## config.mk

```make
export PLATFORM = ihp-sg13g2
export DESIGN_NAME = adc_sampler
export DESIGN_NICKNAME = d
export VERILOG_FILES = /design/src/rtl/adc_pkg.sv /design/src/rtl/adc_accum.sv /design/src/rtl/adc_sampler.sv
export SDC_FILE = /design/constraint.sdc
export NUM_CORES = 1
export LEC_CHECK = 0
export BUFFER_PORTS_ARGS = -buffer_cell sg13g2_buf_1
export CAP_MARGIN = 20
export CORE_ASPECT_RATIO = 0.8
export CORE_MARGIN = 18
export CORE_UTILIZATION = 50
export CTS_BUF_LIST = sg13g2_buf_4 sg13g2_buf_8
export CTS_CLUSTER_SIZE = 7
export DETAILED_ROUTE_END_ITERATION = 10
export PLACE_DENSITY = 0.78
export SETUP_SLACK_MARGIN = 0.4
export SYNTH_ARGS = -nofsm -noshare
export SYNTH_HDL_FRONTEND = slang
export SYNTH_SLANG_ARGS = --single-unit
```

## constraint.sdc

```tcl
create_clock -name sclk -period 1.8 [get_ports sclk]
set_input_delay 0.18 -clock sclk [delete_from_list [all_inputs] [get_ports sclk]]
set_output_delay 0.18 -clock sclk [all_outputs]
set_load 0.01 [all_outputs]
```

## src/rtl/adc_pkg.sv

```systemverilog
// Shared state encoding, mode codes and sizing helpers for the ADC sampler.
package adc_pkg;

    localparam int ADC_BITS = 10;

    typedef enum logic [2:0] {IDLE, START, WAIT, CAPTURE, GAP} sampler_state_t;

    localparam logic [1:0] MODE_CH0 = 2'b00;
    localparam logic [1:0] MODE_CH1 = 2'b01;
    localparam logic [1:0] MODE_ALT = 2'b10;

    function automatic int max3(input int a, input int b, input int c);
        int m;
        m = (a > b) ? a : b;
        return (m > c) ? m : c;
    endfunction

endpackage

```

## src/rtl/adc_accum.sv

```systemverilog
// Per-channel boxcar averager: sums 2**AVG_LOG2 captures, then publishes the
// truncated mean with a one-cycle valid pulse.
module adc_accum
    import adc_pkg::*;
#(
    parameter int AVG_LOG2 = 2
) (
    input  logic                sclk,
    input  logic                reset,
    input  logic                clr,
    input  logic                add,
    input  logic [ADC_BITS-1:0] sample,
    output logic [ADC_BITS-1:0] avg,
    output logic                valid
);

    localparam int SW = ADC_BITS + AVG_LOG2;
    localparam int CW = (AVG_LOG2 > 0) ? AVG_LOG2 : 1;

    logic [SW-1:0]       r_sum;
    logic [CW-1:0]       r_cnt;
    logic [ADC_BITS-1:0] r_avg;
    logic                r_valid;
    logic [SW-1:0]       w_total;
    logic                w_done;

    // The completing sample is folded in directly so the average is ready one edge later.
    assign w_total = r_sum + SW'(sample);
    assign w_done  = (r_cnt == CW'((1 << AVG_LOG2) - 1));

    always_ff @(posedge sclk or posedge reset) begin
        if (reset) begin
            r_sum   <= '0;
            r_cnt   <= '0;
            r_avg   <= '0;
            r_valid <= 1'b0;
        end else begin
            r_valid <= 1'b0;
            if (clr) begin
                r_sum <= '0;
                r_cnt <= '0;
            end else if (add) begin
                if (w_done) begin
                    r_avg   <= w_total[SW-1:AVG_LOG2];
                    r_valid <= 1'b1;
                    r_sum   <= '0;
                    r_cnt   <= '0;
                end else begin
                    r_sum <= w_total;
                    r_cnt <= r_cnt + 1'b1;
                end
            end
        end
    end

    assign avg   = r_avg;
    assign valid = r_valid;

endmodule

```

## src/rtl/adc_sampler.sv

```systemverilog
// Conversion sequencer for the SPI ADC: issues start/channel, waits out the
// frame, captures the result and steers it into per-channel averagers.
module adc_sampler
    import adc_pkg::*;
#(
    parameter int AVG_LOG2    = 2,
    parameter int START_HOLD  = 2,
    parameter int CONV_CYCLES = 17,
    parameter int GAP_CYCLES  = 4
) (
    input  logic                sclk,
    input  logic                reset,
    input  logic                en,
    input  logic [1:0]          mode,
    input  logic [ADC_BITS-1:0] adc_voltage,
    output logic                adc_start,
    output logic                adc_channel,
    output logic [ADC_BITS-1:0] ch0_avg,
    output logic [ADC_BITS-1:0] ch1_avg,
    output logic                ch0_valid,
    output logic                ch1_valid,
    output logic                busy
);

    localparam int CNT_MAX = max3(START_HOLD, CONV_CYCLES, GAP_CYCLES);
    localparam int CW      = $clog2(CNT_MAX + 1);

    sampler_state_t r_state, w_state_nxt;
    logic [CW-1:0]  r_cnt, w_cnt_nxt;
    logic           r_chan;
    logic           r_next_ch;
    logic [1:0]     r_mode;
    logic           w_enter_start;
    logic           w_from_idle;
    logic [1:0]     w_mode_n;
    logic           w_chan_sel;
    logic           w_clr;

    logic [1:0][ADC_BITS-1:0] w_avg;
    logic [1:0]               w_vld;
    logic [1:0]               w_add;

    always_comb begin
        w_state_nxt   = r_state;
        w_cnt_nxt     = r_cnt;
        w_enter_start = 1'b0;
        w_from_idle   = 1'b0;
        case (r_state)
            IDLE: begin
                if (en) begin
                    w_state_nxt   = START;
                    w_cnt_nxt     = '0;
                    w_enter_start = 1'b1;
                    w_from_idle   = 1'b1;
                end
            end
            START: begin
                if (r_cnt == CW'(START_HOLD - 1)) begin
                    w_state_nxt = WAIT;
                    w_cnt_nxt   = '0;
                end else begin
                    w_cnt_nxt = r_cnt + 1'b1;
                end
            end
            WAIT: begin
                if (r_cnt == CW'(CONV_CYCLES - 1)) begin
                    w_state_nxt = CAPTURE;
                    w_cnt_nxt   = '0;
                end else begin
                    w_cnt_nxt = r_cnt + 1'b1;
                end
            end
            CAPTURE: begin
                w_cnt_nxt = '0;
                // With no gap configured, the run/stop decision moves up to CAPTURE.
                if (GAP_CYCLES == 0) begin
                    w_state_nxt   = en ? START : IDLE;
                    w_enter_start = en;
                end else begin
                    w_state_nxt = GAP;
                end
            end
            GAP: begin
                if (r_cnt == CW'(GAP_CYCLES - 1)) begin
                    w_cnt_nxt     = '0;
                    w_state_nxt   = en ? START : IDLE;
                    w_enter_start = en;
                end else begin
                    w_cnt_nxt = r_cnt + 1'b1;
                end
            end
            default: begin
                w_state_nxt = IDLE;
                w_cnt_nxt   = '0;
            end
        endcase
    end

    assign w_mode_n = mode[1] ? MODE_ALT : mode;

    // Alternate mode always opens a run on CH0, then ping-pongs per capture.
    always_comb begin
        w_chan_sel = 1'b0;
        if (w_mode_n == MODE_CH1)
            w_chan_sel = 1'b1;
        else if (w_mode_n == MODE_ALT)
            w_chan_sel = w_from_idle ? 1'b0 : r_next_ch;
    end

    assign w_clr = w_enter_start && (w_mode_n != r_mode);

    always_ff @(posedge sclk or posedge reset) begin
        if (reset) begin
            r_state   <= IDLE;
            r_cnt     <= '0;
            r_chan    <= 1'b0;
            r_next_ch <= 1'b0;
            r_mode    <= MODE_CH0;
        end else begin
            r_state <= w_state_nxt;
            r_cnt   <= w_cnt_nxt;
            if (w_enter_start) begin
                r_chan <= w_chan_sel;
                r_mode <= w_mode_n;
            end
            if (r_state == CAPTURE)
                r_next_ch <= ~r_chan;
        end
    end

    for (genvar g = 0; g < 2; g++) begin : g_ch
        assign w_add[g] = (r_state == CAPTURE) && (r_chan == 1'(g));
        adc_accum #(.AVG_LOG2(AVG_LOG2)) u_acc (
            .sclk   (sclk),
            .reset  (reset),
            .clr    (w_clr),
            .add    (w_add[g]),
            .sample (adc_voltage),
            .avg    (w_avg[g]),
            .valid  (w_vld[g])
        );
    end

    assign adc_start   = (r_state == START);
    assign adc_channel = r_chan;
    assign busy        = (r_state != IDLE);
    assign ch0_avg     = w_avg[0];
    assign ch1_avg     = w_avg[1];
    assign ch0_valid   = w_vld[0];
    assign ch1_valid   = w_vld[1];

endmodule

```

==> flow_summary.json, run 1 <==
{
  "placementRows": 29,
  "drv_fanout": 1,
  "maximum_number_of_pins_on_one_net_before_global_route_repair": 17,
  "synth.top_cell.area_share_pct": 39.69,
  "cts.path.max_buffers": 2,
  "clk_latency_ps": 330,
  "clkSinkCount": 62,
  "tritoncts.num_buffers": 17,
  "startpoint_type": "flip-flop",
  "slowest_stage": "xor2_1",
  "totalWireLength_um": 15010,
  "first_pass_grt_wire_length_um": 24030,
  "worst_slew_pin_slew_ps": 242.9,
  "maxSlewViolCount": 0,
  "cpPeakStageDelay_ps": 230,
  "slew-limit-headroom_pct": 90.31,
  "crit_cells": 9,
  "globalRouteOverflowTotal": 0,
  "ff_latch_area_um2": 3055,
  "setup_viol": 0,
  "layout_commonest_cell": "buf_1",
  "final.hold.worst_slack_ps": 97.00,
  "critical_path_cell_list": "or2_1 > a221oi_1 > o21ai_1 > o21ai_1 > a22oi_1 > nor3_2 > xor2_1 > a21o_1 > a21o_1",
  "cp_buf_inv_count": 0,
  "layout_worst_path_cycle_share_pct": 93.27,
  "regToRegStartpoint": "g_ch[1].u_acc.r_sum[1]$_DFFE_PP0P_",
  "min-delay-path-class": "primary input to async pin",
  "placeableCoreArea_um2": 15100,
  "first_pass_iters": 4,
  "die-area_um2": 25560,
  "first_global_vias": 3940,
  "clk_transition_reported_paths_ps": 30,
  "ys_top_cells_by_area": "dfrbpq_1 40%, o21ai_1 8.4%, nand2_1 7.2%",
  "postSynthNetCount": 543,
  "totalNegativeSetupSlack_ps": 0,
  "synth.distinct_cells": 32,
  "area_growth_pct": 13.32,
  "cts_tree": "built",
  "die_height_um": 146.7,
  "timing.critical_path.arrival_ps": 1900,
  "mostFrequentLayoutCells": "130 x buf_1, 74 x nand2_1, 71 x o21ai_1",
  "yosys_warnings": 1,
  "drc": 0,
  "finalWeightedCongestion": 0.4772,
  "power_dens_cells_nw_per_um2": 438.8,
  "skew_ps": 5.330,
  "ys_ff_latch": 62,
  "period_minus_slack_ps": 1679,
  "route.detailed.vias_per_inst": 6.335,
  "wl_per_cell_um": 23.16,
  "synth-seq-area-share_pct": 39.69,
  "fill_cells": 797,
  "syn-instance-count": 528,
  "rsz_0062_raised_after_global_routing": "true",
  "ctsHoldBuffers": 0,
  "effective_utilization_at_floorplan_pct": 50.68,
  "syn_avg_cell_area_um2": 14.49,
  "finalHoldViolations": 0,
  "ctsRootBufferMaster": "buf_4",
  "r2r_setup_slack_ps": 120,
  "synth.cell_area_um2": 7653,
  "cp-end-kind": "flip-flop",
  "tapcell.inserted": 0,
  "placed_wire_length_estimate_um": 10760,
  "max-cap-violations": 0,
  "crit_family": "compound AO/OA/AOI/OAI gates",
  "antenna_violations_before_repair": 0,
  "ff2ff_path_depth": 9,
  "grt_usage_pct": 8.064,
  "violations_in_the_final_reports": "max-fanout violations",
  "critPathMaxFanout": 3,
  "floorplan.die.width_um": 174.3,
  "antenna-diode-count": 0,
  "multi_input_gate_area_um2": 3981,
  "crit_type": "flip-flop to flip-flop",
  "synth_top_area_cell": "dfrbpq_1",
  "h-tree-depth": 4,
  "buffer_ports.inserted": 39,
  "first_iter_violations": 392,
  "final_nets": 663,
  "dr_total_vias": 4105,
  "run_status": "finished, violations left",
  "ant_nets": 0,
  "reg2reg_to": "g_ch[1].u_acc.r_sum[8]$_DFFE_PP0P_",
  "layout-drive-gt1-share_pct": 10.96,
  "cp.required_ps": 2020,
  "peak_supply_drop_v": 0.01104,
  "p_leak_uw": 0.4557,
  "ios": 40,
  "max_clock_freq_mhz": 595.7
}
[kinds of logic after synthesis]
group / Yosys count / share of synthesized area, %
compound gates: 132 / 17.26
xor+xnor: 37 / 7.018
buf+inv: 64 / 9.555
flops: 62 / 39.69
mux: 5 / 1.185
simple gates: 228 / 25.30
[cell usage after synthesis]
| cell type | instances |
|---|---|
| nor4_2 | 2 |
| or2_1 | 11 |
| dfrbpq_1 | 62 |
| buf_1 | 23 |
| nand2b_1 | 6 |
| o21ai_1 | 71 |
| and2_1 | 12 |
| nand3_1 | 29 |
| a21oi_1 | 24 |
| nor2_1 | 45 |
| nand2_1 | 76 |
| and3_1 | 3 |
| nand3b_1 | 1 |
| buf_4 | 4 |
| xnor2_1 | 21 |
| buf_2 | 3 |
| nor2b_1 | 7 |
| nor3_1 | 15 |
| a221oi_1 | 4 |
| buf_16 | 1 |
| nor4_1 | 3 |
| or3_2 | 1 |
| a22oi_1 | 10 |
| inv_1 | 19 |
| or3_1 | 3 |
| mux2_1 | 5 |
| a21o_1 | 23 |
| xor2_1 | 16 |
| nor2_2 | 1 |
| or2_2 | 2 |
| nand4_1 | 11 |
| buf_8 | 14 |
[area by class of cell]
cell class | instances | area share, %
multi-input cells | 402 | 45.90
repair buffers | 146 | 13.01
flip-flops and latches | 62 | 35.23
inverters | 19 | 1.213
clock inverters | 2 | 0.1255
clock buffers | 17 | 4.519
[state kept, by name, indices dropped and copies added (netlist names)]
signal and flops:
g_ch.u_acc.r_sum 24, adc_channel 1, r_state 3, g_ch.u_acc.r_cnt 4, r_cnt 5, r_next_ch 1, g_ch.u_acc.valid 2, r_mode 2
g_ch.u_acc.avg 20
[layer usage]
metal	wire [um]	share of wire (%)	up-vias	global-route usage (%)
Metal5	2	0.013	-	0
Metal3	6314	42	177	11.73
Metal1	-	-	2078	-
Metal2	7838	52	1848	21.61
Metal4	851	5.7	2	0.2156
[worst max-delay path by stage]
stage                                             startpoint                             endpoint  slack, ps
after global placement                        adc_voltage[0]   g_ch[1].u_acc.r_sum[8]$_DFFE_PP0P_        100
after CTS                 g_ch[1].u_acc.r_sum[1]$_DFFE_PP0P_   g_ch[1].u_acc.r_sum[8]$_DFFE_PP0P_        120
after detailed placement                      adc_voltage[1]  g_ch[1].u_acc.r_sum[10]$_DFFE_PP0P_         30
after floorplan                               adc_voltage[1]  g_ch[1].u_acc.r_sum[10]$_DFFE_PP0P_        230
final                     g_ch[1].u_acc.r_sum[1]$_DFFE_PP0P_   g_ch[1].u_acc.r_sum[8]$_DFFE_PP0P_        120
after global routing      g_ch[1].u_acc.r_sum[0]$_DFFE_PP0P_   g_ch[1].u_acc.r_sum[8]$_DFFE_PP0P_          4
[power by group]
part           switching (uW)  internal [uW]  total [uW]
combinational             398            289         688
clock                     389            672        1060
sequential               80.6           1980        2060
[per-stage QoR]
stage / power [uW] / instance area [um^2] / util (%) / worst slack [ps] / cells
after CTS: 3774 / 8488 / 56.21 / 118.4 / 633
after global placement: 2623 / 7693 / 50.94 / 103.1 / 569
after detailed placement: 2658 / 7693 / 50.94 / 29.21 / 569
after global routing: 3968 / 8673 / 57.43 / 4.239 / 648
after floorplan: 2566 / 7715 / - / 233.0 / 528
final: 3806 / 8673 / 57.43 / 121.2 / 648
[repair_timing]
item / in CTS / in global routing
setup endpoints to repair: 40 / 43
cloned: 0 / 0
setup buffers: 45 / 15
gates resized for setup: 19 / 20
pin swaps: 39 / 30
Power figures use the tool's default switching activity.
==> run 2: changes to the inputs <==
Settings changed: GPL_TIMING_DRIVEN from default to 0, PLACE_DENSITY 0.78 to 0.7, RECOVER_POWER from default to 25.
==> flow_summary.json, run 2 (synthesis gave the netlist of run 1 again) <==
{
  "cts.path.max_buffers": 2,
  "area_growth_pct": 25.37,
  "worst_slew_pin_slew_ps": 257.2,
  "p_leak_uw": 0.4152,
  "placeableCoreArea_um2": 15100,
  "final_nets": 713,
  "final_cell_area_um2": 9595,
  "dr_total_vias": 4308,
  "tritoncts.num_buffers": 17,
  "globalRouteOverflowTotal": 0,
  "floorplan.die.width_um": 174.3,
  "grt_usage_pct": 8.493,
  "critical_path_cell_list": "or2_1 > a221oi_1 > buf_2 > o21ai_1 > o21ai_1 > buf_2 > a22oi_1 > nor3_2 > xor2_1 > buf_1 > nor3_1 > a21o_1",
  "rsz_0062_raised_after_global_routing": "true",
  "slowest_stage": "dfrbpq_2",
  "cp-end-kind": "flip-flop",
  "die-area_um2": 25560,
  "largest_register_ffs": 24,
  "ant_nets": 0,
  "first_pass_iters": 4,
  "layout-drive-gt1-share_pct": 15.90,
  "layout_worst_path_cycle_share_pct": 91.71,
  "top_register": "g_ch.u_acc.r_sum",
  "mostFrequentLayoutCells": "140 x buf_1, 71 x nand2_1, 71 x o21ai_1",
  "antenna_violations_before_repair": 0,
  "placedInstanceArea_um2": 8179,
  "first_iter_violations": 291,
  "route.detailed.vias_per_inst": 6.172,
  "placed_wire_length_estimate_um": 11110,
  "wl_per_cell_um": 23.17,
  "violations_in_the_final_reports": "max-fanout violations",
  "die_height_um": 146.7,
  "ctsRootBufferMaster": "buf_4",
  "effective_utilization_at_floorplan_pct": 50.68,
  "timing.critical_path.arrival_ps": 1870,
  "clk_latency_ps": 330,
  "drc": 0,
  "first_global_vias": 4118,
  "ios": 40,
  "crit_family": "compound AO/OA/AOI/OAI gates",
  "period_minus_slack_ps": 1651,
  "setup_viol": 0,
  "cp_buf_inv_count": 3,
  "maximum_number_of_pins_on_one_net_before_global_route_repair": 17,
  "finalWeightedCongestion": 0.4817,
  "max_clock_freq_mhz": 605.8,
  "crit_type": "flip-flop to flip-flop",
  "placementRows": 29,
  "first_pass_grt_wire_length_um": 25290,
  "critPathMaxFanout": 4,
  "ctsHoldBuffers": 0,
  "skew_ps": 7.608,
  "clkSinkCount": 62,
  "cpPeakStageDelay_ps": 200,
  "totalWireLength_um": 16180,
  "layout_commonest_cell": "buf_1",
  "cp.required_ps": 2020,
  "startpoint_type": "flip-flop",
  "cts_tree": "built",
  "tapcell.inserted": 0,
  "min-delay-path-class": "primary input to flip-flop",
  "slew-limit-headroom_pct": 89.74,
  "max-cap-violations": 0,
  "drv_fanout": 1,
  "peak_supply_drop_v": 0.006286,
  "clk_transition_reported_paths_ps": 30,
  "r2r_setup_slack_ps": 150,
  "finalHoldViolations": 0,
  "buffer_ports.inserted": 30,
  "maxSlewViolCount": 0,
  "run_status": "finished, violations left",
  "final.hold.worst_slack_ps": 44.23,
  "antenna-diode-count": 0,
  "h-tree-depth": 4,
  "power_dens_cells_nw_per_um2": 417.7
}
## run 2: power by group
| group | internal [uW] | switching (uW) |
|---|---|---|
| clock | 672 | 416 |
| combinational | 435 | 457 |
| sequential | 1970 | 52.8 |
| total | 3080 | 926 |
## run 2: worst paths after layout
check | end | cells past startpoint | startpoint
worst min register to register | g_ch[1].u_acc.avg[6]$_DFFE_PP0P_ | 2 | g_ch[1].u_acc.avg[6]$_DFFE_PP0P_
worst min-delay path | g_ch[1].u_acc.r_sum[0]$_DFFE_PP0P_ | 3 | adc_voltage[0]
max in group asynchronous | g_ch[1].u_acc.avg[2]$_DFFE_PP0P_ | 5 | reset
min in group asynchronous | g_ch[0].u_acc.r_sum[3]$_DFFE_PP0P_ | 4 | reset
worst max-delay path | g_ch[1].u_acc.r_sum[8]$_DFFE_PP0P_ | 12 | g_ch[1].u_acc.r_sum[1]$_DFFE_PP0P_
worst max register to register | g_ch[1].u_acc.r_sum[8]$_DFFE_PP0P_ | 12 | g_ch[1].u_acc.r_sum[1]$_DFFE_PP0P_
## run 2: through the flow
step | power (uW) | std cells | util [%] | setup TNS (ps) | setup WS, ps
3_5_place_dp | 2742 | 592 | 54.16 | -831.7 | -177.1
2_1_floorplan | 2566 | 528 | - | 0 | 233.0
4_1_cts | 3942 | 669 | 61.07 | 0 | 187.6
3_3_place_gp | 2695 | 558 | 52.53 | 0 | 25.58
5_1_grt | 4185 | 698 | 63.53 | 0 | 25.77
6_report | 4008 | 698 | 63.53 | 0 | 149.2
## run 2: what timing repair did
item                                    4_1_cts  5_1_grt
endpoints found under the setup margin       44       48
pin swaps                                    45       43
resized for setup                            45       32
setup buffers                                58       29
hold endpoints to repair                      0        0
## run 2: area by class of cell
| type | instances | area, um^2 |
|---|---|---|
| plain buffers | 45 | 749.3 |
| clock buffers | 17 | 391.9 |
| clock inverters | 2 | 10.89 |
| fillers | 773 | 5507 |
| inverters | 19 | 103.4 |
| multi-input cells | 402 | 3988 |
| flip-flops and latches | 62 | 3054 |
| repair buffers | 151 | 1297 |
## run 2: metal layers
layer   track usage (%)  routed length (um)  up-vias
Metal5                0                   0        -
Metal3            12.50                6712      170
Metal4           0.4311                 884        0
Metal1                -                   -     2181
Metal2            22.36                8577     1957
## run 2: worst register-to-register path, delay by kind of cell, from the launching register on
| family | cells | stage delay (ps) |
|---|---|---|
| DFF | 1 | 200 |
| buffers and inverters | 3 | 350 |
| xor gates and xnor gates | 1 | 200 |
| and+or+nand+nor | 3 | 280 |
| AOI/OAI and AO/OA | 5 | 500 |
==> run 3: changes to the inputs <==
Settings changed: RECOVER_POWER 25 to 100.
==> flow_summary.json, run 3 (synthesis gave the netlist of run 1 again) <==
{
  "run_status": "finished, violations left",
  "violations_in_the_final_reports": "max-fanout violations",
  "min-delay-path-class": "primary input to flip-flop",
  "critPathMaxFanout": 4,
  "skew_ps": 7.920,
  "totalWireLength_um": 16150,
  "dr_wl_metal3_um": 6759,
  "slew-limit-headroom_pct": 89.11,
  "antenna-diode-count": 0,
  "setup_viol": 0,
  "layout.cells.non_filler": 698,
  "max-cap-violations": 0,
  "layout_worst_path_cycle_share_pct": 91.88,
  "critical-path-top-cell-by-count": "o21ai_1",
  "slowest_stage": "dfrbpq_2",
  "top_register": "g_ch.u_acc.r_sum",
  "dr_total_vias": 4289,
  "route.top_layer_used": "Metal5",
  "floorplan.die.width_um": 174.3,
  "first_global_vias": 4118,
  "effective_utilization_at_floorplan_pct": 50.68,
  "placed_cells_incl_taps": 592,
  "h-tree-depth": 4,
  "timing.critical_path.arrival_ps": 1870,
  "tritoncts.num_buffers": 17,
  "placedInstanceArea_um2": 8179,
  "seq_power_share_pct": 51.2,
  "ios": 40,
  "route.layer.metal2.wl_um": 8379,
  "maxSlewViolCount": 0,
  "mostFrequentLayoutCells": "154 x buf_1, 74 x nand2_1, 71 x o21ai_1",
  "final_nets": 713,
  "dp_slack_ps": -177.1,
  "layout_commonest_cell": "buf_1",
  "peak_supply_drop_v": 0.006263,
  "ctsRootBufferMaster": "buf_4",
  "first_pass_grt_wire_length_um": 25290,
  "final_cell_area_um2": 9458,
  "tapcell.inserted": 0,
  "metal4RoutedLength_um": 1004,
  "drc": 0,
  "maximum_number_of_pins_on_one_net_before_global_route_repair": 17,
  "first_iter_violations": 331,
  "route.detailed.vias_per_inst": 6.145,
  "clk_transition_reported_paths_ps": 30,
  "p_int_uw": 3048,
  "globalRouteOverflowTotal": 0,
  "p_leak_uw": 0.4172,
  "grt_usage_pct": 8.493,
  "cpPeakStageDelay_ps": 190,
  "layout-drive-gt1-share_pct": 12.46,
  "finalHoldViolations": 0,
  "switching_share_pct": 23.01,
  "rsz_0062_raised_after_global_routing": "true",
  "critical_path_cell_list": "and2_2 > a221oi_1 > buf_2 > o21ai_1 > o21ai_1 > buf_2 > buf_1 > a21oi_1 > o21ai_1 > xor2_1 > xor2_1 > o21ai_1",
  "largest_register_ffs": 24,
  "cts_tree": "built",
  "crit_type": "flip-flop to flip-flop",
  "cp-end-kind": "flip-flop",
  "switching_power_uw": 911.2,
  "clkSinkCount": 62,
  "placementRows": 29,
  "wl_per_cell_um": 23.13,
  "worst_slew_pin_slew_ps": 273.2,
  "buffer_ports.inserted": 30,
  "period_minus_slack_ps": 1654,
  "max_clock_freq_mhz": 604.6,
  "power.share.clock_pct": 27.3,
  "finalWeightedCongestion": 0.4817,
  "cts.path.max_buffers": 2,
  "startpoint_type": "flip-flop",
  "placeableCoreArea_um2": 15100,
  "ant_nets": 0,
  "cp.required_ps": 2010,
  "drv_fanout": 1,
  "power_dens_cells_nw_per_um2": 418.6,
  "area_growth_pct": 23.59,
  "first_pass_iters": 5,
  "placed_wire_length_estimate_um": 11110,
  "finalWorstSetupSlack_ps": 146.1,
  "antenna_violations_before_repair": 0,
  "combPwrFrac_pct": 21.5,
  "die_height_um": 146.7,
  "totalNegativeSetupSlack_ps": 0,
  "clk_latency_ps": 330,
  "ctsHoldBuffers": 0,
  "die-area_um2": 25560
}
run 3: critical path: cells and delay by family (launching register included):
kind            cells  cell delay (ps)
simple gates        1              100
xor+xnor            2              360
flops               1              190
buf+inv             3              320
compound gates      6              560
run 3: final cells by class:
type                    count  area, um^2
fillers                   795        5643
clock inverters             2       10.89
repair buffers            151        1234
plain buffers              45       711.2
clock buffers              17       391.9
flip-flops and latches     62        3050
multi-input cells         402        3957
inverters                  19       103.4
run 3: repair_timing:
action / in CTS / in global routing
setup buffers: 58 / 29
endpoints found under the setup margin: 44 / 48
gates resized for setup: 45 / 32
pin swaps: 45 / 43
run 3: power by group through the flow:
stage	registers [uW]	clock network, uW	logic [uW]
6_report	2030	1080	852
5_1_grt	2030	1170	942
4_1_cts	2020	1110	811
3_5_place_dp	2040	0	704
3_3_place_gp	2030	0	660
2_1_floorplan	2030	0	534
run 3: path summary, 6_finish.rpt:
check,from,endpoint,slack [ps],cells after the start
min reg2reg,g_ch[1].u_acc.avg[6]$_DFFE_PP0P_,g_ch[1].u_acc.avg[6]$_DFFE_PP0P_,280,2
min in group asynchronous,reset,g_ch[0].u_acc.r_sum[3]$_DFFE_PP0P_,380,4
min,adc_voltage[0],g_ch[1].u_acc.r_sum[0]$_DFFE_PP0P_,50,3
max,g_ch[1].u_acc.r_sum[0]$_DFFE_PP0P_,g_ch[1].u_acc.avg[5]$_DFFE_PP0P_,150,12
max reg2reg,g_ch[1].u_acc.r_sum[0]$_DFFE_PP0P_,g_ch[1].u_acc.avg[5]$_DFFE_PP0P_,150,12
max in group asynchronous,reset,g_ch[1].u_acc.avg[2]$_DFFE_PP0P_,1060,5
run 3: stage by stage:
stage | total power (uW) | hold slack (ps) | utilization [%]
3_5_place_dp | 2742 | 274.3 | 54.16
2_1_floorplan | 2566 | 281.3 | -
5_1_grt | 4144 | 34.01 | 62.63
4_1_cts | 3942 | 25.12 | 61.07
6_report | 3960 | 45.36 | 62.63
3_3_place_gp | 2695 | 268.8 | 52.53
run 3: routing by layer:
layer / up-vias / GRT usage, %
Metal5: - / 0
Metal2: 1931 / 22.36
Metal3: 175 / 12.50
Metal1: 2181 / -
Metal4: 2 / 0.4311
